This run uses the ASAP7 PDK with modified .lib files. The gates' delay, capacitance and power values were changed, so the results differ from those of the original ASAP7. The other PDK files (.lef, .gds, wire RC) are unchanged.

`src/rtl/laser_pkg.sv`:
```
// laser_pkg: shared constants and types for the two-circle laser search.
//   COORD_W    - width of one grid coordinate (16x16 grid)
//   GRID_MAX   - largest coordinate value on the grid
//   NUM_POINTS - number of input points held in point memory
//   CNT_W      - default width of a coverage count (0..NUM_POINTS)
//   PASS_W     - width of the pass counter
//   state_t    - search scheduler FSM states
package laser_pkg;

    localparam int COORD_W    = 4;
    localparam int GRID_MAX   = 15;
    localparam int NUM_POINTS = 40;
    localparam int CNT_W      = 6;
    localparam int PASS_W     = 4;

    typedef enum logic [2:0] {
        S_IDLE   = 3'd0,
        S_SEED   = 3'd1,
        S_SWEEP1 = 3'd2,
        S_SWEEP2 = 3'd3,
        S_CHECK  = 3'd4,
        S_FINISH = 3'd5
    } state_t;

endpackage

```
`src/rtl/laser_search_ctrl_if.sv`:
```
// laser_search_ctrl_if: request/acknowledge link between the search scheduler
// and the shared coverage-count engine.
//   eval_req   - scheduler -> engine, candidate pair valid, held until ack
//   eval_c1x.. - scheduler -> engine, candidate centres, stable under eval_req
//   eval_ack   - engine -> scheduler, one-cycle pulse, eval_count valid
//   eval_count - engine -> scheduler, points covered by the candidate pair
// Modports: master (scheduler side), slave (engine side).
interface laser_search_ctrl_if #(
    parameter int CNT_W = 6
);

    logic                          eval_req;
    logic [laser_pkg::COORD_W-1:0] eval_c1x;
    logic [laser_pkg::COORD_W-1:0] eval_c1y;
    logic [laser_pkg::COORD_W-1:0] eval_c2x;
    logic [laser_pkg::COORD_W-1:0] eval_c2y;
    logic                          eval_ack;
    logic [CNT_W-1:0]              eval_count;

    modport master (
        output eval_req, eval_c1x, eval_c1y, eval_c2x, eval_c2y,
        input  eval_ack, eval_count
    );

    modport slave (
        input  eval_req, eval_c1x, eval_c1y, eval_c2x, eval_c2y,
        output eval_ack, eval_count
    );

endinterface

```
`src/rtl/laser_grid_iter.sv`:
```
// laser_grid_iter: 8-bit raster position over the 16x16 grid, x inner, y outer.
//   CLK, RST - clock, asynchronous active-high reset
//   clr      - return to (0,0) on the next edge (wins over adv)
//   adv      - step to the next raster position; 255 wraps to 0
//   x, y     - current position
//   last     - high while the position is (15,15)
module laser_grid_iter (
    input  logic                          CLK,
    input  logic                          RST,
    input  logic                          clr,
    input  logic                          adv,
    output logic [laser_pkg::COORD_W-1:0] x,
    output logic [laser_pkg::COORD_W-1:0] y,
    output logic                          last
);
    import laser_pkg::*;

    logic [2*COORD_W-1:0] pos_q;
    logic [2*COORD_W-1:0] pos_d;

    always_comb begin
        pos_d = pos_q;
        if (clr) begin
            pos_d = '0;
        end else if (adv) begin
            pos_d = pos_q + 1'b1;
        end
    end

    always_ff @(posedge CLK or posedge RST) begin
        if (RST) begin
            pos_q <= '0;
        end else begin
            pos_q <= pos_d;
        end
    end

    // Low nibble is x so that a plain increment gives the x-inner raster.
    assign x    = pos_q[COORD_W-1:0];
    assign y    = pos_q[2*COORD_W-1:COORD_W];
    assign last = (x == COORD_W'(GRID_MAX)) && (y == COORD_W'(GRID_MAX));

endmodule

```
`src/rtl/laser_search_ctrl.sv`:
```
// laser_search_ctrl: alternating coordinate-descent search over two circle
// centres on a 16x16 grid. Each pass sweeps circle 1 with circle 2 fixed,
// then circle 2 with circle 1 fixed; the best-covering pair is kept.
//   CLK, RST          - clock, asynchronous active-high reset
//   start             - one-cycle pulse, begin a fresh search (IDLE only)
//   ev (master)       - candidate request / coverage count handshake
//   C1X, C1Y, C2X, C2Y - best centres found so far
//   best_cnt          - coverage of the best pair
//   busy              - search in progress (cycle after start until DONE)
//   DONE              - one-cycle pulse when the search ends
module laser_search_ctrl #(
    parameter int MAX_PASSES = 8,
    parameter int CNT_W      = laser_pkg::CNT_W
) (
    input  logic                          CLK,
    input  logic                          RST,
    input  logic                          start,
    laser_search_ctrl_if.master           ev,
    output logic [laser_pkg::COORD_W-1:0] C1X,
    output logic [laser_pkg::COORD_W-1:0] C1Y,
    output logic [laser_pkg::COORD_W-1:0] C2X,
    output logic [laser_pkg::COORD_W-1:0] C2Y,
    output logic [CNT_W-1:0]              best_cnt,
    output logic                          busy,
    output logic                          DONE
);
    import laser_pkg::*;

    state_t               state_q, state_d;
    logic [PASS_W-1:0]    pass_q, pass_d;
    logic                 improved_q, improved_d;
    logic                 req_q, req_d;
    logic                 busy_q, busy_d;
    logic                 done_q, done_d;
    logic [COORD_W-1:0]   fix_x_q, fix_x_d, fix_y_q, fix_y_d;
    logic [COORD_W-1:0]   b1x_q, b1x_d, b1y_q, b1y_d;
    logic [COORD_W-1:0]   b2x_q, b2x_d, b2y_q, b2y_d;
    logic [CNT_W-1:0]     bcnt_q, bcnt_d;

    logic                 grid_clr, grid_adv, grid_last;
    logic [COORD_W-1:0]   grid_x, grid_y;
    logic [COORD_W-1:0]   cand_c1x, cand_c1y, cand_c2x, cand_c2y;

    laser_grid_iter u_grid (
        .CLK  (CLK),
        .RST  (RST),
        .clr  (grid_clr),
        .adv  (grid_adv),
        .x    (grid_x),
        .y    (grid_y),
        .last (grid_last)
    );

    // The grid always drives the moving circle; the fixed one comes from the
    // centre latched when the sweep was entered.
    always_comb begin
        if (state_q == S_SWEEP2) begin
            cand_c1x = fix_x_q;
            cand_c1y = fix_y_q;
            cand_c2x = grid_x;
            cand_c2y = grid_y;
        end else begin
            cand_c1x = grid_x;
            cand_c1y = grid_y;
            cand_c2x = fix_x_q;
            cand_c2y = fix_y_q;
        end
    end

    always_comb begin
        state_d    = state_q;
        pass_d     = pass_q;
        improved_d = improved_q;
        req_d      = req_q;
        busy_d     = busy_q;
        done_d     = 1'b0;
        fix_x_d    = fix_x_q;
        fix_y_d    = fix_y_q;
        b1x_d      = b1x_q;
        b1y_d      = b1y_q;
        b2x_d      = b2x_q;
        b2y_d      = b2y_q;
        bcnt_d     = bcnt_q;
        grid_clr   = 1'b0;
        grid_adv   = 1'b0;

        case (state_q)
            S_IDLE: begin
                if (start) begin
                    state_d = S_SEED;
                    busy_d  = 1'b1;
                end
            end

            S_SEED: begin
                b1x_d      = '0;
                b1y_d      = '0;
                b2x_d      = '0;
                b2y_d      = '0;
                bcnt_d     = '0;
                pass_d     = '0;
                improved_d = 1'b0;
                fix_x_d    = '0;
                fix_y_d    = '0;
                grid_clr   = 1'b1;
                state_d    = S_SWEEP1;
            end

            S_SWEEP1, S_SWEEP2: begin
                // req is low on sweep entry and for one cycle after every
                // ack; acks seen while req is low fall through untouched.
                if (!req_q) begin
                    req_d = 1'b1;
                end else if (ev.eval_ack) begin
                    req_d = 1'b0;
                    if (ev.eval_count > bcnt_q) begin
                        b1x_d      = cand_c1x;
                        b1y_d      = cand_c1y;
                        b2x_d      = cand_c2x;
                        b2y_d      = cand_c2y;
                        bcnt_d     = ev.eval_count;
                        improved_d = 1'b1;
                    end
                    if (grid_last) begin
                        grid_clr = 1'b1;
                        if (state_q == S_SWEEP1) begin
                            // Fix circle 1 at its best, including a win on
                            // this very ack.
                            fix_x_d = b1x_d;
                            fix_y_d = b1y_d;
                            state_d = S_SWEEP2;
                        end else begin
                            state_d = S_CHECK;
                        end
                    end else begin
                        grid_adv = 1'b1;
                    end
                end
            end

            S_CHECK: begin
                pass_d = pass_q + 1'b1;
                if (!improved_q || (pass_d == PASS_W'(MAX_PASSES))) begin
                    done_d  = 1'b1;
                    busy_d  = 1'b0;
                    state_d = S_FINISH;
                end else begin
                    improved_d = 1'b0;
                    fix_x_d    = b2x_q;
                    fix_y_d    = b2y_q;
                    grid_clr   = 1'b1;
                    state_d    = S_SWEEP1;
                end
            end

            S_FINISH: begin
                state_d = S_IDLE;
            end

            default: begin
                state_d = S_IDLE;
            end
        endcase
    end

    always_ff @(posedge CLK or posedge RST) begin
        if (RST) begin
            state_q    <= S_IDLE;
            pass_q     <= '0;
            improved_q <= 1'b0;
            req_q      <= 1'b0;
            busy_q     <= 1'b0;
            done_q     <= 1'b0;
            fix_x_q    <= '0;
            fix_y_q    <= '0;
            b1x_q      <= '0;
            b1y_q      <= '0;
            b2x_q      <= '0;
            b2y_q      <= '0;
            bcnt_q     <= '0;
        end else begin
            state_q    <= state_d;
            pass_q     <= pass_d;
            improved_q <= improved_d;
            req_q      <= req_d;
            busy_q     <= busy_d;
            done_q     <= done_d;
            fix_x_q    <= fix_x_d;
            fix_y_q    <= fix_y_d;
            b1x_q      <= b1x_d;
            b1y_q      <= b1y_d;
            b2x_q      <= b2x_d;
            b2y_q      <= b2y_d;
            bcnt_q     <= bcnt_d;
        end
    end

    assign ev.eval_req = req_q;
    assign ev.eval_c1x = cand_c1x;
    assign ev.eval_c1y = cand_c1y;
    assign ev.eval_c2x = cand_c2x;
    assign ev.eval_c2y = cand_c2y;

    assign C1X      = b1x_q;
    assign C1Y      = b1y_q;
    assign C2X      = b2x_q;
    assign C2Y      = b2y_q;
    assign best_cnt = bcnt_q;
    assign busy     = busy_q;
    assign DONE     = done_q;

endmodule
```
`src/flat_wrapper.sv`:
```
// flat-port wrapper written by rule: the top's interface ports become plain ports
module laser_search_ctrl_flat import laser_pkg::*;
#(
    parameter int MAX_PASSES = 8,
    parameter int CNT_W      = laser_pkg::CNT_W
)
  (CLK, RST, start, C1X, C1Y, C2X, C2Y, best_cnt, busy, DONE, ev_eval_req, ev_eval_c1x, ev_eval_c1y, ev_eval_c2x, ev_eval_c2y, ev_eval_ack, ev_eval_count);
  laser_search_ctrl_if #(.CNT_W(CNT_W)) ev_i ();
  input  logic CLK;
  input  logic RST;
  input  logic start;
  output logic [laser_pkg::COORD_W-1:0] C1X;
  output logic [laser_pkg::COORD_W-1:0] C1Y;
  output logic [laser_pkg::COORD_W-1:0] C2X;
  output logic [laser_pkg::COORD_W-1:0] C2Y;
  output logic [CNT_W-1:0] best_cnt;
  output logic busy;
  output logic DONE;
  output wire logic [$bits(ev_i.eval_req)-1:0] ev_eval_req;
  output wire logic [$bits(ev_i.eval_c1x)-1:0] ev_eval_c1x;
  output wire logic [$bits(ev_i.eval_c1y)-1:0] ev_eval_c1y;
  output wire logic [$bits(ev_i.eval_c2x)-1:0] ev_eval_c2x;
  output wire logic [$bits(ev_i.eval_c2y)-1:0] ev_eval_c2y;
  input wire logic [$bits(ev_i.eval_ack)-1:0] ev_eval_ack;
  input wire logic [$bits(ev_i.eval_count)-1:0] ev_eval_count;
  assign ev_eval_req = ev_i.eval_req;
  assign ev_eval_c1x = ev_i.eval_c1x;
  assign ev_eval_c1y = ev_i.eval_c1y;
  assign ev_eval_c2x = ev_i.eval_c2x;
  assign ev_eval_c2y = ev_i.eval_c2y;
  assign ev_i.eval_ack = ev_eval_ack;
  assign ev_i.eval_count = ev_eval_count;
  laser_search_ctrl #(.MAX_PASSES(MAX_PASSES), .CNT_W(CNT_W)) u_core (.CLK(CLK), .RST(RST), .start(start), .ev(ev_i), .C1X(C1X), .C1Y(C1Y), .C2X(C2X), .C2Y(C2Y), .best_cnt(best_cnt), .busy(busy), .DONE(DONE));
endmodule
```
`config.mk`:
```
export PLATFORM = asap7
export DESIGN_NAME = laser_search_ctrl_flat
export DESIGN_NICKNAME = d
export VERILOG_FILES = /design/src/rtl/laser_pkg.sv /design/src/rtl/laser_search_ctrl_if.sv /design/src/rtl/laser_grid_iter.sv /design/src/rtl/laser_search_ctrl.sv /design/src/flat_wrapper.sv
export SDC_FILE = /design/constraint.sdc
export NUM_CORES = 1
export LEC_CHECK = 0
export BUFFER_PORTS_ARGS = -buffer_cell BUFx4_ASAP7_75t_R
export CAP_MARGIN = 20
export CORE_ASPECT_RATIO = 0.8
export CORE_MARGIN = 2.5
export CORE_UTILIZATION = 49
export CORNER = TC
export CTS_BUF_LIST = BUFx4_ASAP7_75t_R BUFx8_ASAP7_75t_R BUFx16f_ASAP7_75t_R
export CTS_CLUSTER_DIAMETER = 15
export DETAILED_ROUTE_END_ITERATION = 7
export HOLD_SLACK_MARGIN = 8.0
export PLACE_DENSITY = 0.85
export SYNTH_ARGS = -nofsm -noshare
export SYNTH_HDL_FRONTEND = slang
export SYNTH_HIERARCHICAL = 1
export SYNTH_MINIMUM_KEEP_SIZE = 0
export SYNTH_SLANG_ARGS = --single-unit
export TC_NLDM_LIB_FILES = /design/modified/asap7sc7p5t_AO_RVT_TT_nldm_211120.lib /design/modified/asap7sc7p5t_INVBUF_RVT_TT_nldm_220122.lib /design/modified/asap7sc7p5t_OA_RVT_TT_nldm_211120.lib /design/modified/asap7sc7p5t_SIMPLE_RVT_TT_nldm_211120.lib /design/modified/asap7sc7p5t_SEQ_RVT_TT_nldm_220123.lib
```
`constraint.sdc`:
```
# times in ps, capacitances in fF
create_clock -name CLK -period 350 [get_ports CLK]
set_input_delay 52.5 -clock CLK [delete_from_list [all_inputs] [get_ports CLK]]
set_output_delay 52.5 -clock CLK [all_outputs]
set_load 1 [all_outputs]
```
`asap7_excerpts/config.mk`:
```
# Excerpt of asap7/config.mk
# The design's config.mk overrides what is set with ?=.
export DONT_USE_CELLS          = *x1p*_ASAP7* *xp*_ASAP7*
export DONT_USE_CELLS          += SDF* ICG*
export PLACE_DENSITY ?= 0.60
export MIN_ROUTING_LAYER       ?= M2
export MIN_CLK_ROUTING_LAYER   ?= M4
export MAX_ROUTING_LAYER       ?= M7
```
`asap7_excerpts/tech.lef`:
```
# Excerpt of asap7/lef/asap7_tech_1x_201209.lef
LAYER M1
  TYPE ROUTING ;
  DIRECTION VERTICAL ;
  PITCH 0.036 ;
  WIDTH 0.018 ;
END M1
LAYER M2
  TYPE ROUTING ;
  DIRECTION HORIZONTAL ;
  WIDTH 0.018 ;
  PITCH 0.045 0.036 ;
END M2
LAYER M3
  TYPE ROUTING ;
  DIRECTION VERTICAL ;
  PITCH 0.036 ;
  WIDTH 0.018 ;
END M3
LAYER M4
  TYPE ROUTING ;
  DIRECTION HORIZONTAL ;
  PITCH 0.048 ;
  WIDTH 0.024 ;
END M4
LAYER M5
  TYPE ROUTING ;
  DIRECTION VERTICAL ;
  PITCH 0.048 ;
  WIDTH 0.024 ;
END M5
LAYER M6
  TYPE ROUTING ;
  DIRECTION HORIZONTAL ;
  PITCH 0.064 ;
  WIDTH 0.032 ;
END M6
LAYER M7
  TYPE ROUTING ;
  DIRECTION VERTICAL ;
  PITCH 0.064 ;
  WIDTH 0.032 ;
  TYPE ROUTING ;
  DIRECTION VERTICAL ;
END M7
# Excerpt of asap7/lef/asap7sc7p5t_28_R_1x_220121a.lef
SITE asap7sc7p5t
  CLASS CORE ;
  SIZE 0.054 BY 0.270 ;
END asap7sc7p5t
```
`asap7_excerpts/setRC.tcl`:
```
# Excerpt of asap7/setRC.tcl
# kohm/um and fF/um, for estimates until the routed wires are extracted.
set_layer_rc -layer M2 -resistance 4.62311E-02 -capacitance 1.84542E-01
set_layer_rc -layer M3 -resistance 3.63251E-02 -capacitance 1.53955E-01
set_layer_rc -layer M4 -resistance 2.03083E-02 -capacitance 1.89434E-01
set_layer_rc -layer M5 -resistance 1.93005E-02 -capacitance 1.71593E-01
set_layer_rc -layer M6 -resistance 1.18619E-02 -capacitance 1.76146E-01
set_layer_rc -layer M7 -resistance 1.25311E-02 -capacitance 1.47030E-01
set_wire_rc -signal -resistance 3.23151E-02 -capacitance 1.73323E-01
set_wire_rc -clock -resistance 5.13971E-02 -capacitance 1.44549E-01
```
`asap7_excerpts/modified/cells.lib`:
```
/* modified .lib (not the original values) */
/* An excerpt, not the whole library; the values are the modified ones that the flow read. Cells:
   for some kinds of gate, the type with the most total area after synthesis of run 1. Some cells of
   the worst setup path after layout of run 1 are included. Delay tables are given for some arcs of
   that path, cut to the rows and columns near its slews and loads. The other tables are samples,
   cut to their first index points. All files have the units and conditions of the first. Everything
   else is left out. */
/* /design/modified/asap7sc7p5t_AO_RVT_TT_nldm_211120.lib (modified) */
library (asap7sc7p5t_AO_RVT_TT_nldm_211120) {
  delay_model : table_lookup;
  capacitive_load_unit (1,ff);
  leakage_power_unit : "1pW";
  time_unit : "1ps";
  voltage_unit : "1V";
  nom_voltage : 0.7;
  lu_table_template (delay_template_7x7_x1) {
    variable_1 : input_net_transition;
    variable_2 : total_output_net_capacitance;
  }
  power_lut_template (power_template_7x7_x1) {
    variable_1 : input_transition_time;
    variable_2 : total_output_net_capacitance;
  }
  cell (AO21x2_ASAP7_75t_R) {
    area : 0.10206;
    pin (Y) {
      direction : output;
      function : "(A1 * A2) + (B)";
      timing () {
        related_pin : "A2";
        timing_sense : positive_unate;
        timing_type : combinational;
        cell_rise (delay_template_7x7_x1) {
          index_1 ("5, 10, 20");
          index_2 ("2.88, 5.76, 11.52");
          values ( \
            "26.0932, 33.0132, 45.8282", \
            "27.8086, 34.7371, 47.5687", \
            "31.1624, 38.0696, 50.8957" \
          );
        }
      }
    }
    pin (A1) {
      direction : input;
      capacitance : 0.60641;
    }
    pin (A2) {
      direction : input;
      capacitance : 0.623262;
    }
    pin (B) {
      direction : input;
      capacitance : 0.623966;
    }
  }
  cell (AO22x2_ASAP7_75t_R) {
    area : 0.1458;
    leakage_power () {
      value : 260.23;
    }
    pin (Y) {
      direction : output;
      function : "(A1 * A2) + (B1 * B2)";
      internal_power () {
        related_pin : "B2";
        when : "(!A1 * !A2 * B1)";
        rise_power (power_template_7x7_x1) {
          index_1 ("5, 10, 20");
          index_2 ("1.44, 2.88");
          values ( \
            "0.0949631, 0.0996041", \
            "0.0927487, 0.097075", \
            "0.0876204, 0.0918481" \
          );
        }
      }
    }
    pin (A1) {
      direction : input;
      capacitance : 0.556111;
    }
    pin (A2) {
      direction : input;
      capacitance : 0.608959;
    }
    pin (B1) {
      direction : input;
      capacitance : 0.595259;
    }
    pin (B2) {
      direction : input;
      capacitance : 0.637531;
    }
  }
}
/* /design/modified/asap7sc7p5t_INVBUF_RVT_TT_nldm_220122.lib (modified) */
library (asap7sc7p5t_INVBUF_RVT_TT_nldm_211120) {
  lu_table_template (delay_template_7x7_x1) {
    variable_1 : input_net_transition;
    variable_2 : total_output_net_capacitance;
  }
  power_lut_template (power_template_7x7_x1) {
    variable_1 : input_transition_time;
    variable_2 : total_output_net_capacitance;
  }
  cell (BUFx6f_ASAP7_75t_R) {
    area : 0.1458;
    leakage_power () {
      value : 683.484;
    }
    pin (Y) {
      direction : output;
      function : "A";
      timing () {
        related_pin : "A";
        timing_sense : positive_unate;
        timing_type : combinational;
        cell_rise (delay_template_7x7_x1) {
          index_1 ("5, 10");
          index_2 ("2.88, 5.76");
          values ( \
            "9.54779, 11.1218", \
            "10.6729, 12.2437" \
          );
        }
      }
    }
    pin (A) {
      direction : input;
      capacitance : 1.17881;
    }
  }
  cell (INVx1_ASAP7_75t_R) {
    area : 0.04374;
    leakage_power () {
      value : 47.5777;
    }
    pin (Y) {
      direction : output;
      function : "!A";
      timing () {
        related_pin : "A";
        timing_sense : negative_unate;
        timing_type : combinational;
        cell_rise (delay_template_7x7_x1) {
          index_1 ("5, 10, 20");
          index_2 ("0.72, 1.44");
          values ( \
            "7.45972, 10.6286", \
            "9.39531, 12.5452", \
            "12.5207, 16.4901" \
          );
        }
      }
      internal_power () {
        related_pin : "A";
        rise_power (power_template_7x7_x1) {
          index_1 ("5, 10");
          index_2 ("0.72, 1.44, 2.88");
          values ( \
            "0.065651, 0.0673688, 0.0685292", \
            "0.062768, 0.0643885, 0.0648848" \
          );
        }
      }
    }
    pin (A) {
      direction : input;
      capacitance : 0.626127;
    }
  }
}
/* /design/modified/asap7sc7p5t_OA_RVT_TT_nldm_211120.lib (modified) */
library (asap7sc7p5t_OA_RVT_TT_nldm_211120) {
  lu_table_template (delay_template_7x7_x1) {
    variable_1 : input_net_transition;
    variable_2 : total_output_net_capacitance;
  }
  cell (OA211x2_ASAP7_75t_R) {
    area : 0.11664;
    pin (Y) {
      direction : output;
      function : "(A1 * B * C) + (A2 * B * C)";
      timing () {
        related_pin : "A2";
        timing_sense : positive_unate;
        timing_type : combinational;
        cell_rise (delay_template_7x7_x1) {
          index_1 ("10, 20");
          index_2 ("1.44, 2.88");
          values ( \
            "16.705, 19.2705", \
            "18.5942, 21.1789" \
          );
        }
      }
    }
    pin (A1) {
      direction : input;
      capacitance : 0.580829;
    }
    pin (A2) {
      direction : input;
      capacitance : 0.615121;
    }
    pin (B) {
      direction : input;
      capacitance : 0.468636;
    }
    pin (C) {
      direction : input;
      capacitance : 0.4813;
    }
  }
  cell (OA31x2_ASAP7_75t_R) {
    area : 0.2187;
    leakage_power () {
      value : 317.263;
    }
    pin (Y) {
      direction : output;
      function : "(A1 * B1) + (A2 * B1) + (A3 * B1)";
    }
    pin (A1) {
      direction : input;
      capacitance : 1.04929;
    }
    pin (A2) {
      direction : input;
      capacitance : 1.05472;
    }
    pin (A3) {
      direction : input;
      capacitance : 1.26573;
    }
    pin (B1) {
      direction : input;
      capacitance : 0.597142;
    }
  }
}
/* /design/modified/asap7sc7p5t_SIMPLE_RVT_TT_nldm_211120.lib (modified) */
library (asap7sc7p5t_SIMPLE_RVT_TT_nldm_211120) {
  lu_table_template (delay_template_7x7_x1) {
    variable_1 : input_net_transition;
    variable_2 : total_output_net_capacitance;
  }
  cell (AND2x2_ASAP7_75t_R) {
    area : 0.08748;
    leakage_power () {
      value : 152.782;
    }
    pin (Y) {
      direction : output;
      function : "(A * B)";
    }
    pin (A) {
      direction : input;
      capacitance : 0.473659;
    }
    pin (B) {
      direction : input;
      capacitance : 0.515796;
    }
  }
  cell (AND5x1_ASAP7_75t_R) {
    area : 0.11664;
    pin (Y) {
      direction : output;
      function : "(A * B * C * D * E)";
      timing () {
        related_pin : "C";
        timing_sense : positive_unate;
        timing_type : combinational;
        cell_rise (delay_template_7x7_x1) {
          index_1 ("5, 10, 20");
          index_2 ("5.76, 11.52");
          values ( \
            "60.7972, 85.0326", \
            "61.9545, 86.2006", \
            "63.9539, 88.1956" \
          );
        }
      }
    }
    pin (A) {
      direction : input;
      capacitance : 0.505145;
    }
    pin (B) {
      direction : input;
      capacitance : 0.458309;
    }
    pin (C) {
      direction : input;
      capacitance : 0.457399;
    }
    pin (D) {
      direction : input;
      capacitance : 0.45881;
    }
    pin (E) {
      direction : input;
      capacitance : 0.494924;
    }
  }
  cell (MAJx2_ASAP7_75t_R) {
    area : 0.13122;
    leakage_power () {
      value : 350.021;
    }
    pin (Y) {
      direction : output;
      function : "(A * B) + (A * C) + (B * C)";
      timing () {
        related_pin : "A";
        timing_sense : positive_unate;
        timing_type : combinational;
        cell_rise (delay_template_7x7_x1) {
          index_1 ("5, 10, 20");
          index_2 ("1.44, 2.88, 5.76");
          values ( \
            "15.9187, 18.7435, 23.5397", \
            "17.0024, 19.8215, 24.6174", \
            "19.3785, 22.1866, 26.982" \
          );
        }
      }
    }
    pin (A) {
      direction : input;
      capacitance : 0.729094;
    }
    pin (B) {
      direction : input;
      capacitance : 1.37581;
    }
    pin (C) {
      direction : input;
      capacitance : 1.16999;
    }
  }
  cell (NAND2x1_ASAP7_75t_R) {
    area : 0.08748;
    leakage_power () {
      value : 124.08;
    }
    pin (Y) {
      direction : output;
      function : "(!A) + (!B)";
      timing () {
        related_pin : "A";
        timing_sense : negative_unate;
        timing_type : combinational;
        cell_rise (delay_template_7x7_x1) {
          index_1 ("5, 10");
          index_2 ("0.72, 1.44, 2.88");
          values ( \
            "8.09414, 10.4062, 14.9158", \
            "9.43215, 11.8201, 16.3146" \
          );
        }
      }
    }
    pin (A) {
      direction : input;
      capacitance : 0.871361;
    }
    pin (B) {
      direction : input;
      capacitance : 0.871491;
    }
  }
  cell (NOR2x1_ASAP7_75t_R) {
    area : 0.08748;
    leakage_power () {
      value : 96.0135;
    }
    pin (Y) {
      direction : output;
      function : "(!A * !B)";
      timing () {
        related_pin : "A";
        timing_sense : negative_unate;
        timing_type : combinational;
        cell_rise (delay_template_7x7_x1) {
          index_1 ("5, 10");
          index_2 ("0.72, 1.44, 2.88");
          values ( \
            "9.21118, 11.9957, 17.4812", \
            "10.7035, 13.51, 19.024" \
          );
        }
      }
    }
    pin (A) {
      direction : input;
      capacitance : 1.22166;
    }
    pin (B) {
      direction : input;
      capacitance : 1.24096;
    }
  }
  cell (OR2x2_ASAP7_75t_R) {
    area : 0.08748;
    pin (Y) {
      direction : output;
      function : "(A) + (B)";
      timing () {
        related_pin : "B";
        timing_sense : positive_unate;
        timing_type : combinational;
        cell_rise (delay_template_7x7_x1) {
          index_1 ("10, 20, 40");
          index_2 ("1.44, 2.88");
          values ( \
            "18.7987, 22.1171", \
            "22.015, 25.246", \
            "27.3666, 30.6666" \
          );
        }
      }
    }
    pin (A) {
      direction : input;
      capacitance : 0.456045;
    }
    pin (B) {
      direction : input;
      capacitance : 0.468688;
    }
  }
  cell (OR3x1_ASAP7_75t_R) {
    area : 0.08748;
    leakage_power () {
      value : 168.925;
    }
    pin (Y) {
      direction : output;
      function : "(A) + (B) + (C)";
    }
    pin (A) {
      direction : input;
      capacitance : 0.532358;
    }
    pin (B) {
      direction : input;
      capacitance : 0.497756;
    }
    pin (C) {
      direction : input;
      capacitance : 0.498013;
    }
  }
  cell (TIEHIx1_ASAP7_75t_R) {
    area : 0.04374;
    leakage_power () {
      value : 0.850528;
    }
    pin (H) {
      direction : output;
      function : "1";
    }
  }
  cell (XNOR2x2_ASAP7_75t_R) {
    area : 0.16038;
    leakage_power () {
      value : 234.172;
    }
    pin (Y) {
      direction : output;
      function : "(A * B) + (!A * !B)";
      timing () {
        related_pin : "A";
        timing_sense : positive_unate;
        timing_type : combinational;
        when : "B";
        cell_rise (delay_template_7x7_x1) {
          index_1 ("5, 10");
          index_2 ("1.44, 2.88, 5.76");
          values ( \
            "26.1426, 30.5545, 38.1312", \
            "27.521, 31.9323, 39.5105" \
          );
        }
      }
    }
    pin (A) {
      direction : input;
      capacitance : 0.84621;
    }
    pin (B) {
      direction : input;
      capacitance : 0.818103;
    }
  }
}
/* /design/modified/asap7sc7p5t_SEQ_RVT_TT_nldm_220123.lib (modified) */
library (asap7sc7p5t_SEQ_RVT_TT_nldm_220123) {
  lu_table_template (delay_template_7x7) {
    variable_1 : input_net_transition;
    variable_2 : total_output_net_capacitance;
  }
  power_lut_template (passive_power_template_7x1) {
    variable_1 : input_transition_time;
  }
  cell (DFFASRHQNx1_ASAP7_75t_R) {
    area : 0.37908;
    leakage_power () {
      value : 302.983;
    }
    pin (QN) {
      direction : output;
      function : "IQN";
      timing () {
        related_pin : "CLK";
        timing_sense : non_unate;
        timing_type : rising_edge;
        cell_fall (delay_template_7x7) {
          index_1 ("5, 10, 20, 40");
          index_2 ("0.72, 1.44");
          values ( \
            "56.5016, 62.7836", \
            "58.35, 64.6465", \
            "61.976, 68.2743", \
            "68.0867, 74.3925" \
          );
        }
      }
    }
    pin (CLK) {
      direction : input;
      capacitance : 0.486044;
      internal_power () {
        when : "(!D * !RESETN * !SETN * !QN)";
        rise_power (passive_power_template_7x1) {
          index_1 ("5, 10");
          values ( \
            "0.173559, 0.17167" \
          );
        }
      }
    }
    pin (D) {
      direction : input;
      capacitance : 0.589763;
    }
    pin (RESETN) {
      direction : input;
      capacitance : 0.776779;
    }
    pin (SETN) {
      direction : input;
      capacitance : 1.13342;
    }
    ff (IQN,IQNN) {
      clear : "!SETN";
      clocked_on : "CLK";
      next_state : "!D";
      preset : "!RESETN";
    }
  }
}
```
The following results are with the modified .lib, not the original.
Word-level counts from Yosys, hierarchy flattened
Cells that the tools add are included.
{ "word_totals": {"regBits": 49, "in_bits": 10, "output_inout_bits": 41, "word_cells": 115} }
{ "classes": {"add_sub_neg": 2, "order_cmp": 1, "n_eq_ne": 15, "mux": 67, "reduce_logical": 16} }
{ "ops": {"columns": ["op", "count"], "rows": [
  ["$mux 4", 26],
  ["$pmux 4 s2", 5],
  ["$pmux 4 s3", 2],
  ["$mux 1", 18],
  ["$mux 3", 6],
  ["$mux 6", 3],
  ["$mux 8", 2],
  ["$eq 4x4->1 const B", 3],
  ["$pmux 3 s4", 1],
  ["$pmux 6 s2", 1],
  ["$ne 2x1->1 const B", 5],
  ["$add 8x1->8 const B", 1],
  ["$reduce_and 4->1", 2],
  ["$reduce_bool 2->1", 4],
  ["$eq 3x2->1 const B", 2],
  ["$gt 6x6->1", 1],
  ["$ne 2x2->1 const B", 3],
  ["$pmux 1 s3", 2],
  ["$reduce_and 3->1", 2],
  ["$reduce_and 6->1", 1],
  ["$reduce_and 5->1", 1],
  ["$add 4x1->4 const B", 1],
  ["$eq 3x1->1 const B", 1],
  ["$eq 3x3->1 const B", 1],
  ["other kinds (7)", 7]
]} }

Longest topological paths before layout
Gate-level depths: netlist of run 1.
{ "depth": {"word_depth": 8, "mapped_depth": 12, "ltp_nobuf": 10} }

By module
The synthesis of run 1 kept the hierarchy.
{ "modules_own_cells": {"columns": ["mod", "n_inst", "cells_each", "area_per_inst_um2", "seq_area_each_um2"], "rows": [
  ["laser_search_ctrl", 1, 270, 38.098, 15.542],
  ["laser_grid_iter", 1, 59, 7.786, 3.033]
]} }

Worst setup path after synthesis of run 1
OpenSTA, ideal clock, no wires.
{ "synth_timing": {"path_kind": "register to register", "startpoint": "reg u_core.u_grid.pos_q[5]", "endpoint": "reg u_core.u_grid.pos_q[6]", "setup_time_ps": 20.0, "arrival_ps": 338.3, "required_ps": 330.0, "path_slack_ps": -8.2, "stages_incl_launch_ff": 12, "n_path_buf": 1, "synth_period_minus_slack_ps": 358.2, "path_cell_list": "DFFASRHQNx1 OR4x1 OR3x1 INVx1 INVx1 OR3x1 INVx1 AO21x1 BUFx3 OR2x2 AND5x1 OA211x2"} }
{ "synth_between": {"elab_chain_cells": 7, "elab_cells_between_ends": 14, "classes_between": "1 x add/sub; 1 x eq/ne; 10 x mux; 2 x reduce/logical"} }
{ "synth_lines": {"columns": ["item", "line_no", "source"], "rows": [
  ["start: declaration", "laser_grid_iter.sv:18", "logic [2*COORD_W-1:0] pos_q;"],
  ["start signal: assignment", "laser_grid_iter.sv:34", "pos_q <= pos_d;"],
  ["$eq 4x4->1 (*)", "laser_grid_iter.sv:41", "assign last = (x == COORD_W'(GRID_MAX)) && (y == COORD_W'(GRID_MAX));"],
  ["$logic_and 1x1->1 (*)", "laser_grid_iter.sv:41", null],
  ["via u_core.grid_last", "laser_search_ctrl.sv:40", "logic grid_clr, grid_adv, grid_last;"],
  ["$mux 1 (*)", "laser_search_ctrl.sv:124", "if (grid_last) begin"],
  ["$mux 1 (*)", "laser_search_ctrl.sv:114", "end else if (ev.eval_ack) begin"],
  ["$mux 1 (*)", "laser_search_ctrl.sv:112", "if (!req_q) begin"],
  ["$pmux 1 s3 (*)", "laser_search_ctrl.sv:87", "case (state_q)"],
  ["via u_core.grid_clr", "laser_search_ctrl.sv:40", null],
  ["$mux 8 or $reduce_bool 2->1 (tied branches)", null, null]
]} }
The timed path passes the listed nets; every way through them passes the cells marked *. The select of a mux whose other input is x is not followed.
A chain may end at the register's enable or synchronous reset.

Final worst setup path of run 1
{ "layout_timing": {"startpoint": "reg u_core.u_grid.pos_q[6]", "endpoint": "reg u_core.u_grid.pos_q[6]"} }
Same word-level chain as after synthesis.

Cells and area after synthesis of run 1, for the excerpt's cell types
{ "synth_cells_by_type": {"columns": ["cell_type", "count", "area_um2"], "rows": [
  ["DFFASRHQNx1", 49, 18.575],
  ["AO22x2", 20, 2.916],
  ["INVx1", 55, 2.406],
  ["NAND2x1", 25, 2.187],
  ["OA31x2", 10, 2.187],
  ["AND2x2", 24, 2.100],
  ["AO21x2", 9, 0.919],
  ["NOR2x1", 9, 0.787],
  ["BUFx6f", 5, 0.729],
  ["OA211x2", 5, 0.583],
  ["OR3x1", 6, 0.525],
  ["AND5x1", 4, 0.467],
  ["OR2x2", 4, 0.350],
  ["XNOR2x2", 1, 0.160],
  ["MAJx2", 1, 0.131],
  ["TIEHIx1", 2, 0.087],
  ["other types (24)", 100, 10.775],
  ["total", 329, 45.883]
]} }

Worst setup path after layout of run 1, arc by arc
With extracted wires. A load is pins plus wire; the timer also models wire resistance, so a delay can differ from the table's value at that load.
{ "layout_launch": {"path_kind": "register to register", "launch_clk_at_ps": 37.5} }
{ "layout_arcs": {"columns": ["cell_type", "pins", "edges", "input_wire_delay_ps", "input_slew_ps", "output_load_fF", "arc_delay_ps"], "rows": [
  ["DFFASRHQNx1", "CLK to QN", "rise to fall", 0.0, 18.8, 1.35, 67.0],
  ["OR4x1", "D to Y", "fall to fall", 0.1, 28.8, 2.27, 46.9],
  ["OR3x1", "B to Y", "fall to fall", 0.2, 24.5, 0.92, 31.6],
  ["INVx1", "A to Y", "fall to rise", 0.1, 13.2, 0.77, 10.6],
  ["INVx1", "A to Y", "rise to fall", 0.0, 11.8, 2.22, 14.3],
  ["OR3x1", "B to Y", "fall to fall", 0.1, 19.6, 1.86, 34.7],
  ["INVx1", "A to Y", "fall to rise", 0.1, 19.2, 0.67, 12.0],
  ["AO21x2", "A2 to Y", "rise to rise", 0.0, 12.7, 3.15, 29.3],
  ["OR2x2", "B to Y", "rise to rise", 0.2, 21.4, 1.28, 22.0],
  ["AND5x1", "C to Y", "rise to rise", 0.1, 10.6, 0.65, 40.6],
  ["OA211x2", "A2 to Y", "rise to rise", 0.0, 16.5, 0.67, 16.5]
]} }
{ "layout_path_end": {"arrival_ps": 364.1, "required_ps": 372.2, "path_slack_ps": 8.1} }

The following results are with the modified .lib, not the original.
==> run summary, run 1 <==
CTS root buffer: BUFx4
Area Overhead vs Synth: 21.4%
clk_skew: 3.38 ps
Crit path arrival time: 364 ps
Avg Vias per Cell: 7.16
diode count: 0
most used cell, CP: INVx1
initial drt markers: 82
Max Fclk: 2920 MHz
Crit. path cell count: 10
most frequent cells in the layout: BUFx4, INVx1, DFFASRHQNx1, TIEHIx1, NAND2x1
clock-pin slew on the worst setup and hold paths: 19 ps
CP endpoint kind: flip-flop
pwr/cell area: 8070 nW/um^2
largest net degree at the start of global routing: 42
final net count: 446
RePlAce Congestion: 0.585
internal power: 0.000223 W
Final period util: 0.977
maxcap violations: 0
synth unique cells: 40
Mean Syn Cell Area: 0.139 um^2
Max Fanout on Critical Path: 4
Final min period: 342 ps
later-pin clock latency in the skew report: 38 ps
CTS tree: done
status: finished, final reports clean
vias in the first global route: 3,237
post-synth top area cell: DFFASRHQNx1
Vert. Die Dim: 13.7 um
Hold WC Path Type: in -> async
Die W: 15.8 um
H-tree depth: 2
DIE AREA: 216 um^2
first-pass GRT wire length: 1700 um
crit start category: flip-flop
Slowest cell on crit path: DFFASRHQNx1
Crit path required time: 372 ps
DP Wirelength: 830 um
vias: 3,571
total routed wirelength: 1070 um
total gr overflow: 0
Rows: 31
CTS Buf Count: 5
CORE AREA: 89.9 um^2
Peak supply drop: 0.00371 V
clock power share: 0.166
Boundary Pins: 51
R2R cell count: 10
pre-CTS WS: 6.80 ps
CP max stage delay: 67 ps
sequential share of the synthesized area: 0.405
Yosys reg bits: 49
hold_buf cts: 0
IO buf count: 50
Netlist Area Pre-Place: 45.9 um^2
NetSw: 0.000227 W
Seq pwr share: 0.274
CP delay by family, top: simple AND/OR/NAND/NOR gates
DRC violations left: 0
Crit Path Category: reg -> reg
post-synth top area share: 0.405
dominant cells by area after synthesis: DFFASRHQNx1, AO22x2, INVx1
critical-path cell list: OR4x1 > OR3x1 > INVx1 > INVx1 > OR3x1 > INVx1 > AO21x2 > OR2x2 > AND5x1 > OA211x2
Final Hold Viols: 0
CP bufs+invs: 3
maximum buffer depth of the clock tree: 2
Final WS setup: 8.08 ps
measured slew at the worst slew-check pin: 216 ps
switch share: 0.505
final setup vio count: 0
post-synthesis cell count: 329
share of cells above drive strength 1: 0.389
Sink Count: 49
Total GRT Usage: 0.0598
Setup TNS: 0 ps
Max-slew headroom: 0.324
R2R Setup Slk: 8 ps
P_leak: 62.6 nW
Synth Warn #: 34
RSZ-0062 raised after global routing: no
post-route ant nets: 0
most common cell after layout, fill and taps aside: BUFx4
1st-pass router iterations: 4
Starting Density: 0.510
Comb pwr share: 0.560
wire per inst: 2.14 um
Slew Viols, Final: 0
==> routing by layer <==
metal / part of all wire / global-route usage / routed length (um)
M7: 0 / 0 / 0
M6: 0 / 0 / 0
M5: 0.024 / 0.00891 / 26
M4: 0.13 / 0.0264 / 138
M3: 0.48 / 0.120 / 507
M2: 0.37 / 0.134 / 394
==> timing repair <==
item / 4_1_cts / 5_1_grt
gates resized for setup: 0 / 1
setup endpoints to repair: 0 / 3
setup buffers: 0 / 3
==> area by class of cell <==
type,count,area (um^2)
Sequential cell,49,18.6
Clock buffer,5,0.510
Tap cell,62,1.81
Tie cell,49,2.14
Fill cell,490,34.2
Timing Repair Buffer,73,7.12
Clock inverter,3,0.204
Multi-Input combinational cell,201,22.8
Inverter,57,2.55
==> power by group through the flow <==
stage	Clock, W	Combinational (W)	Sequential [W]
6_report	0.0000746	0.000251	0.000123
5_1_grt	0.0000798	0.000267	0.000125
4_1_cts	0.0000750	0.000249	0.000123
3_5_place_dp	0	0.000248	0.000126
3_3_place_gp	0	0.000245	0.000124
2_1_floorplan	0	0.000175	0.000129
==> cells by family (layout without fill, tap and decap cells) <==
group,count (synthesis),after routing,synth area share
DFF,49,49,0.405
AOI/OAI and AO/OA,92,92,0.269
adders and majority gates,1,1,0.00286
xor gates and xnor gates,2,2,0.00699
other,2,49,0.00191
buffers and inverters,77,138,0.0969
and+or+nand+nor,106,106,0.218
==> worst reg2reg max path, stage delays in order, from the launching register on <==
cell         delay (ps)
DFFASRHQNx1          67
OR4x1                47
OR3x1                32
INVx1                11
INVx1                14
OR3x1                35
INVx1                12
AO21x2               29
OR2x2                22
AND5x1               41
OA211x2              17
==> Yosys cell counts (all sizes together) <==
cell type  number
INV            57
DFFASRHQN      49
AO21           29
AND2           25
AO22           25
NAND2          25
BUF            20
AND3           13
OA31           10
AND4            9
NOR2            9
AO221           8
OR3             8
OA211           5
OR4             5
AND5            4
OR2             4
AOI21           3
OAI21           3
AO31            2
AO32            2
NOR3            2
OA22            2
OR5             2
TIEHI           2
AOI211          1
MAJ             1
OA21            1
OA222           1
XNOR2           1
XOR2            1
==> flip-flops by register name (all words and copies together) (netlist names) <==
name,count
u_core/C1X,4
u_core/C1Y,4
u_core/C2X,4
u_core/C2Y,4
u_core/DONE,1
u_core/best_cnt,6
u_core/busy,1
u_core/ev.eval_req,1
u_core/fix_x_q,4
u_core/fix_y_q,4
u_core/improved_q,1
u_core/pass_q,4
u_core/state_q,3
u_core/u_grid/pos_q,8
==> path summary, 6_finish.rpt <==
check                                    endpoint              startpoint
hold / removal             u_core/u_grid/pos_q[6]                     RST
setup reg to reg           u_core/u_grid/pos_q[6]  u_core/u_grid/pos_q[6]
min in group CLK               u_core/best_cnt[0]        ev_eval_count[0]
setup / recovery           u_core/u_grid/pos_q[6]  u_core/u_grid/pos_q[6]
hold reg to reg                  u_core/pass_q[0]        u_core/pass_q[0]
max in group asynchronous             u_core/DONE                     RST
==> metrics by stage <==
step	std cells	total power, W	instance area [um^2]	hold slack (ps)	util
CTS	496	0.000448	55.4	26.8	0.616
floorplan	376	0.000304	47.9	48.2	-
global placement	488	0.000369	54.7	64.8	0.608
detailed placement	488	0.000374	54.7	65.4	0.608
global route	499	0.000472	55.7	28.4	0.619
finish	499	0.000449	55.7	25.0	0.619
Power figures use the tool's default switching activity.
==> inputs of run 2 (changes only) <==
--- a/config.mk
+++ b/config.mk
@@ -15,10 +15,8 @@
 export CTS_CLUSTER_DIAMETER = 15
 export DETAILED_ROUTE_END_ITERATION = 7
 export HOLD_SLACK_MARGIN = 8.0
-export PLACE_DENSITY = 0.85
+export PLACE_DENSITY = 0.74
 export SYNTH_ARGS = -nofsm -noshare
 export SYNTH_HDL_FRONTEND = slang
-export SYNTH_HIERARCHICAL = 1
-export SYNTH_MINIMUM_KEEP_SIZE = 0
 export SYNTH_SLANG_ARGS = --single-unit
 export TC_NLDM_LIB_FILES = /design/modified/asap7sc7p5t_AO_RVT_TT_nldm_211120.lib /design/modified/asap7sc7p5t_INVBUF_RVT_TT_nldm_220122.lib /design/modified/asap7sc7p5t_OA_RVT_TT_nldm_211120.lib /design/modified/asap7sc7p5t_SIMPLE_RVT_TT_nldm_211120.lib /design/modified/asap7sc7p5t_SEQ_RVT_TT_nldm_220123.lib
==> constraint.sdc (replaced) <==
# times in ps, capacitances in fF
create_clock -name CLK -period 290 [get_ports CLK]
set_input_delay 43.5 -clock CLK [delete_from_list [all_inputs] [get_ports CLK]]
set_output_delay 43.5 -clock CLK [all_outputs]
set_load 1 [all_outputs]
The following results are with the modified .lib, not the original.
==> run summary, run 2 <==
clock power share: 0.080 (-0.086)
Hold WC Path Type: in -> async
most common cell after layout, fill and taps aside: BUFx4
final setup vio count: 0 (unchanged)
Peak supply drop: 0.00696 V (+88%)
CTS Buf Count: 5 (unchanged)
Vert. Die Dim: 13.2 um (-3.6%)
Total GRT Usage: 0.0580 (-0.00175)
wire length on M2: 375 um (-4.8%)
final net count: 426 (-4.5%)
Mean Syn Cell Area: 0.142 um^2 (+1.9%)
internal power: 0.000521 W (+130%)
Area Overhead vs Synth: 29.9%
Max Fanout on Critical Path: 6 (+2)
maximum buffer depth of the clock tree: 2 (unchanged)
Yosys reg bits: 49 (unchanged)
post-synth top area share: 0.455 (+0.0507)
Crit path required time: 310 ps (-63 ps)
CORE AREA: 79.5 um^2 (-12%)
Post-synth top cells: DFFASRHQNx1, INVx1, OA21x2
most frequent cell after synthesis: DFFASRHQNx1
Boundary Pins: 51 (unchanged)
Avg Vias per Cell: 6.83 (-4.5%)
largest net degree at the start of global routing: 28 (-33%)
diode count: 0 (unchanged)
DIE AREA: 200 um^2 (-7.4%)
Netlist Area Pre-Place: 40.8 um^2 (-11%)
post-synthesis cell count: 287 (-13%)
Largest Register: u_core.u_grid.pos_q
Comb pwr share: 0.698 (+0.138)
vias: 3,245 (-9.1%)
NetSw: 0.000586 W (+160%)
synth unique cells: 34 (-15%)
total routed wirelength: 960 um (-9.9%)
hold_buf cts: 0 (unchanged)
FF/Latch Area: 18.6 um^2 (unchanged)
clock-pin slew on the worst setup and hold paths: 19 ps (about the same)
measured slew at the worst slew-check pin: 116 ps (-100 ps)
Max-slew headroom: 0.637 (+0.313)
M3 routed WL: 425 um (-16%)
sequential share of the synthesized area: 0.455 (+0.0507)
total gr overflow: 0 (unchanged)
max reg flops: 8 (unchanged)
Final period util: 0.973 (-0.00410)
Setup TNS: 0 ps (unchanged)
Reg-to-Reg Start: u_core.pass_q[1]
first-pass GRT wire length: 1520 um (-10%)
CP endpoint kind: flip-flop
DP Wirelength: 762 um (-8.1%)
pwr/cell area: 20,900 nW/um^2 (+160%)
final hold slack: 22.7 ps (-2.29 ps)
initial drt markers: 114 (+39%)
crit start category: flip-flop
status: finished, final reports clean
RePlAce Congestion: 0.549 (-6.1%)
post-route ant nets: 0 (unchanged)
Rows: 29 (-6.5%)
Top FF cell, synth: DFFASRHQNx1
Max Fclk: 3540 MHz (+21%)
H-tree depth: 2 (unchanged)
M4 WL: 124 um (-10%)
fillers: 451 (-8.0%)
Crit path arrival time: 302 ps (-62 ps)
Async SR Flop Fraction: 1.00 (unchanged)
Die W: 15.2 um (-3.9%)
share of cells above drive strength 1: 0.396 (+0.00667)
DRC violations left: 0 (unchanged)
P_leak: 57.3 nW (-8.3%)
post-synth top area cell: DFFASRHQNx1
IO buf count: 50 (unchanged)
maxcap violations: 0 (unchanged)
switch share: 0.529 (+0.0247)
Slew Viols, Final: 0 (unchanged)
Starting Density: 0.513 (+0.00289)
Sink Count: 49 (unchanged)
CTS root buffer: BUFx4
clk_skew: 3.74 ps (+0.358 ps)
RSZ-0062 raised after global routing: no
Crit Path Category: reg -> reg
Final Hold Viols: 0 (unchanged)
vias in the first global route: 2,827 (-13%)
area of the multi-input gates: 19.3 um^2 (-15%)
1st-pass router iterations: 4 (unchanged)
most frequent cells in the layout: BUFx4, DFFASRHQNx1, TIEHIx1, INVx1, BUFx3
later-pin clock latency in the skew report: 38 ps (about the same)
dominant cells by area after synthesis: DFFASRHQNx1, OA21x2, AOI21x1
CP startpoint: u_core.pass_q[1]
Seq pwr share: 0.222 (-0.052)
wire per inst: 2.02 um (-5.4%)
Synth Warn #: 1 (-97%)
CTS tree: done
Final min period: 282 ps (-59.8 ps)
run 2: cell count changes in the layout (fill, tap and decap cells not counted), moves of 9 or more:
cell	previous run	this run
AND2x2	24	15
AO21x2	10	1
OA31x2	10	0
AO22x2	20	0
AOI21x1	3	18
AND4x1	9	0
NAND2x1	25	7
INVx1	54	41
OA21x2	1	24
BUFx3	23	36
run 2: power by group through the flow:
stage                      clock, W  combinational, W  sequential [W]
after floorplan                   0          0.000533        0.000251
after global placement            0          0.000737        0.000249
after detailed placement          0          0.000742        0.000250
after CTS                 0.0000903          0.000756        0.000245
after global routing      0.0000952          0.000820        0.000250
final                     0.0000885          0.000773        0.000245
run 2: final timing paths:
| check | end | slack (ps) | cells past startpoint |
|---|---|---|---|
| setup / recovery | u_core.u_grid.pos_q[2] | 8 | 6 |
| max in group asynchronous | u_core.C1Y[2] | 192 | 3 |
| hold reg to reg | u_core.pass_q[3] | 67 | 1 |
| min in group CLK | u_core.best_cnt[5] | 31 | 2 |
| setup reg to reg | u_core.u_grid.pos_q[2] | 8 | 6 |
| hold / removal | u_core.u_grid.pos_q[5] | 23 | 2 |
run 2: cell type report:
type | instances | area share
multi-input combinational | 179 | 0.365
sequential | 49 | 0.351
timing repair buffer | 88 | 0.161
tie | 49 | 0.0405
inverter | 44 | 0.0372
tap | 58 | 0.0319
clock buffer | 5 | 0.00963
clock inverter | 3 | 0.00385
run 2: critical path, stage by stage, from the launching register on:
cell and delay [ps]:
DFFASRHQNx1 78, NOR2x1 27, AO31x2 31, OA211x2 26, OR3x1 37, XOR2x2 43
AND2x2 20
run 2: through the flow:
| step | cells | total power [W] | instance area [um^2] | setup slack, ps | utilization |
|---|---|---|---|---|---|
| floorplan | 335 | 0.000785 | 43.0 | -12.9 | - |
| global placement | 457 | 0.000986 | 51.1 | 0.393 | 0.643 |
| detailed placement | 457 | 0.000992 | 51.1 | -2.86 | 0.643 |
| CTS | 467 | 0.00109 | 52.1 | 2.57 | 0.655 |
| global route | 475 | 0.00117 | 53.0 | 2.66 | 0.666 |
| finish | 475 | 0.00111 | 53.0 | 7.89 | 0.666 |
run 2: cells by family (layout without fill, tap and decap cells):
logic type	after synthesis	after routing	synth area share
compound gates	107	107	0.301
xor+xnor	4	4	0.0157
buf+inv	58	140	0.0747
flops	49	49	0.455
other cells	1	49	0.00107
simple gates	68	68	0.152
run 2: metal layers:
metal  vias up  part of all wire  global-route usage
M1        1200                 -                   -
M2        1791              0.39               0.147
M3         221              0.44               0.103
M4          33              0.13              0.0186
M5           0             0.036              0.0151
M6           0                 0                   0
M7           -                 0                   0
run 2: repair_timing:
action / in CTS / in global routing
pin swaps: 0 / 1
resized for setup: 1 / 5
endpoints found under the setup margin: 23 / 11
endpoints found under the hold margin: 0 / 0
setup buffers: 2 / 8
==> inputs of run 3 (changes only) <==
--- a/config.mk
+++ b/config.mk
@@ -16,6 +16,8 @@
 export DETAILED_ROUTE_END_ITERATION = 7
 export HOLD_SLACK_MARGIN = 8.0
 export PLACE_DENSITY = 0.74
+export SETUP_SLACK_MARGIN = 50.0
+export SKIP_CTS_REPAIR_TIMING = 1
 export SYNTH_ARGS = -nofsm -noshare
 export SYNTH_HDL_FRONTEND = slang
 export SYNTH_SLANG_ARGS = --single-unit
The following results are with the modified .lib, not the original.
==> run summary, run 3 (synthesis results as in run 2) <==
CTS root buffer: BUFx4
status: finished, final reports clean
DIE AREA: 200 um^2 (unchanged)
vias: 3,522 (+8.5%)
FF/Latch Area: 18.6 um^2 (unchanged)
RePlAce Congestion: 0.568 (+3.4%)
Final period util: 0.985 (+0.0120)
DP Wirelength: 747 um (-2.0%)
pwr/cell area: 21,800 nW/um^2 (+4.2%)
Total GRT Usage: 0.0577 (-0.000300)
IO buf count: 50 (unchanged)
CP startpoint: u_core.state_q[1]
Reg-to-Reg Start: u_core.state_q[1]
DRC violations left: 0 (unchanged)
Area Overhead vs Synth: 41.7%
Die W: 15.2 um (unchanged)
diode count: 0 (unchanged)
P_leak: 71.3 nW (+24%)
RR Endpoint: u_core.u_grid.pos_q[5]
CORE AREA: 79.5 um^2 (unchanged)
Crit path required time: 247 ps (-63 ps)
final cell count without fillers: 510 (+7.4%)
most frequent cells in the layout: BUFx3, DFFASRHQNx1, TIEHIx1, BUFx4, INVx1
Vert. Die Dim: 13.2 um (unchanged)
largest net degree at the start of global routing: 50 (+79%)
Final min period: 286 ps (+3.48 ps)
area of the multi-input gates: 20.1 um^2 (+3.8%)
final net count: 461 (+8.2%)
Crit Path Category: reg -> out
first-pass GRT wire length: 1490 um (-2.0%)
wire per inst: 2.12 um (+5.0%)
Max Fanout on Critical Path: 4 (-2)
maxcap violations: 0 (unchanged)
Peak supply drop: 0.00914 V (+31%)
Slew Viols, Final: 0 (unchanged)
initial drt markers: 112 (-1.8%)
maximum buffer depth of the clock tree: 2 (unchanged)
CP endpoint kind: primary output
Crit path arrival time: 242 ps (-60 ps)
Sink Count: 49 (unchanged)
total gr overflow: 0 (unchanged)
vias in the first global route: 2,842 (+0.53%)
Max Fclk: 3500 MHz (-1.2%)
final setup vio count: 0 (unchanged)
share of cells above drive strength 1: 0.480 (+0.0844)
Setup crit end: ev_eval_c1x[0]
Hold WC Path Type: in -> async
crit start category: flip-flop
Final Hold Viols: 0 (unchanged)
Rows: 29 (unchanged)
Largest Register: u_core.u_grid.pos_q
Boundary Pins: 51 (unchanged)
clock-pin slew on the worst setup and hold paths: 18 ps (about the same)
placed insts: 457 (unchanged)
total routed wirelength: 1080 um (+13%)
R2R Setup Slk: 8 ps (about the same)
later-pin clock latency in the skew report: 39 ps (about the same)
post-route ant nets: 0 (unchanged)
clk_skew: 4.05 ps (+0.310 ps)
CTS Buf Count: 5 (unchanged)
CTS tree: done
most common cell after layout, fill and taps aside: BUFx3
max reg flops: 8 (unchanged)
Max-slew headroom: 0.679 (+0.0412)
R2R cell count: 6 (unchanged)
Starting Density: 0.513 (unchanged)
H-tree depth: 2 (unchanged)
fillers: 397 (-12%)
1st-pass router iterations: 4 (unchanged)
RSZ-0062 raised after global routing: yes
Avg Vias per Cell: 6.91 (+1.1%)
final hold slack: 9.83 ps (-12.9 ps)
measured slew at the worst slew-check pin: 103 ps (-13.2 ps)
[run 3: cell types whose count changed in the layout (fill, tap and decap cells not counted), moves of 2 or more]
cell | before | now
BUFx4f | 0 | 12
AO22x2 | 0 | 7
BUFx6f | 2 | 14
OR2x6 | 1 | 3
BUFx3 | 36 | 59
AND2x4 | 1 | 4
INVx2 | 4 | 11
AO22x1 | 9 | 2
BUFx4 | 55 | 41
AND2x2 | 15 | 12
INVx1 | 41 | 33
[run 3: worst max-delay path, stage by stage, from the launching register on]
cell and delay (ps):
DFFASRHQNx1 76, BUFx3 18, OR3x1 39, BUFx3 19, OR2x2 22, OA21x2 13
INVx2 8, BUFx4f 10
[run 3: final cells by class]
class | instances | share of cell area
inverter | 44 | 0.0361
clock buffer | 7 | 0.0136
tap | 58 | 0.0293
timing repair buffer | 122 | 0.214
sequential | 49 | 0.321
tie | 49 | 0.0371
multi-input combinational | 180 | 0.347
clock inverter | 1 | 0.00126
[run 3: layer usage]
layer	up-vias	wire, um	GRT usage
M1	1270	-	-
M2	1909	355	0.130
M3	292	529	0.112
M4	51	149	0.0186
M5	0	47	0.0204
M6	0	0	0
M7	-	0	0
[run 3: worst min-delay path by stage]
stage	start	end	slack, ps	cells after the start
finish	RST	u_core.pass_q[1]	10	3
global route	RST	u_core.pass_q[0]	10	3
CTS	RST	u_core.DONE	18	3
detailed placement	RST	u_core.DONE	62	3
global placement	RST	u_core.DONE	62	3
floorplan	ev_eval_count[5]	u_core.best_cnt[5]	55	1
[run 3: power breakdown]
part           switching (W)  total [W]  internal, W
Combinational       0.000521   0.000918     0.000397
Clock              0.0000665  0.0000964    0.0000298
Sequential         0.0000615   0.000244     0.000182
[run 3: per-stage QoR]
step | total power, W | cell area, um^2 | util | worst slack, ps | setup TNS (ps)
6_report | 0.00126 | 57.8 | 0.727 | 4.40 | 0
5_1_grt | 0.00131 | 57.8 | 0.727 | -3.15 | -3.62
4_1_cts | 0.00109 | 52.2 | 0.657 | -9.90 | -61.1
3_5_place_dp | 0.000996 | 51.4 | 0.646 | -2.52 | -13.5
3_3_place_gp | 0.000987 | 51.4 | 0.646 | 0.0412 | 0
2_1_floorplan | 0.000795 | 43.4 | - | -12.8 | -122
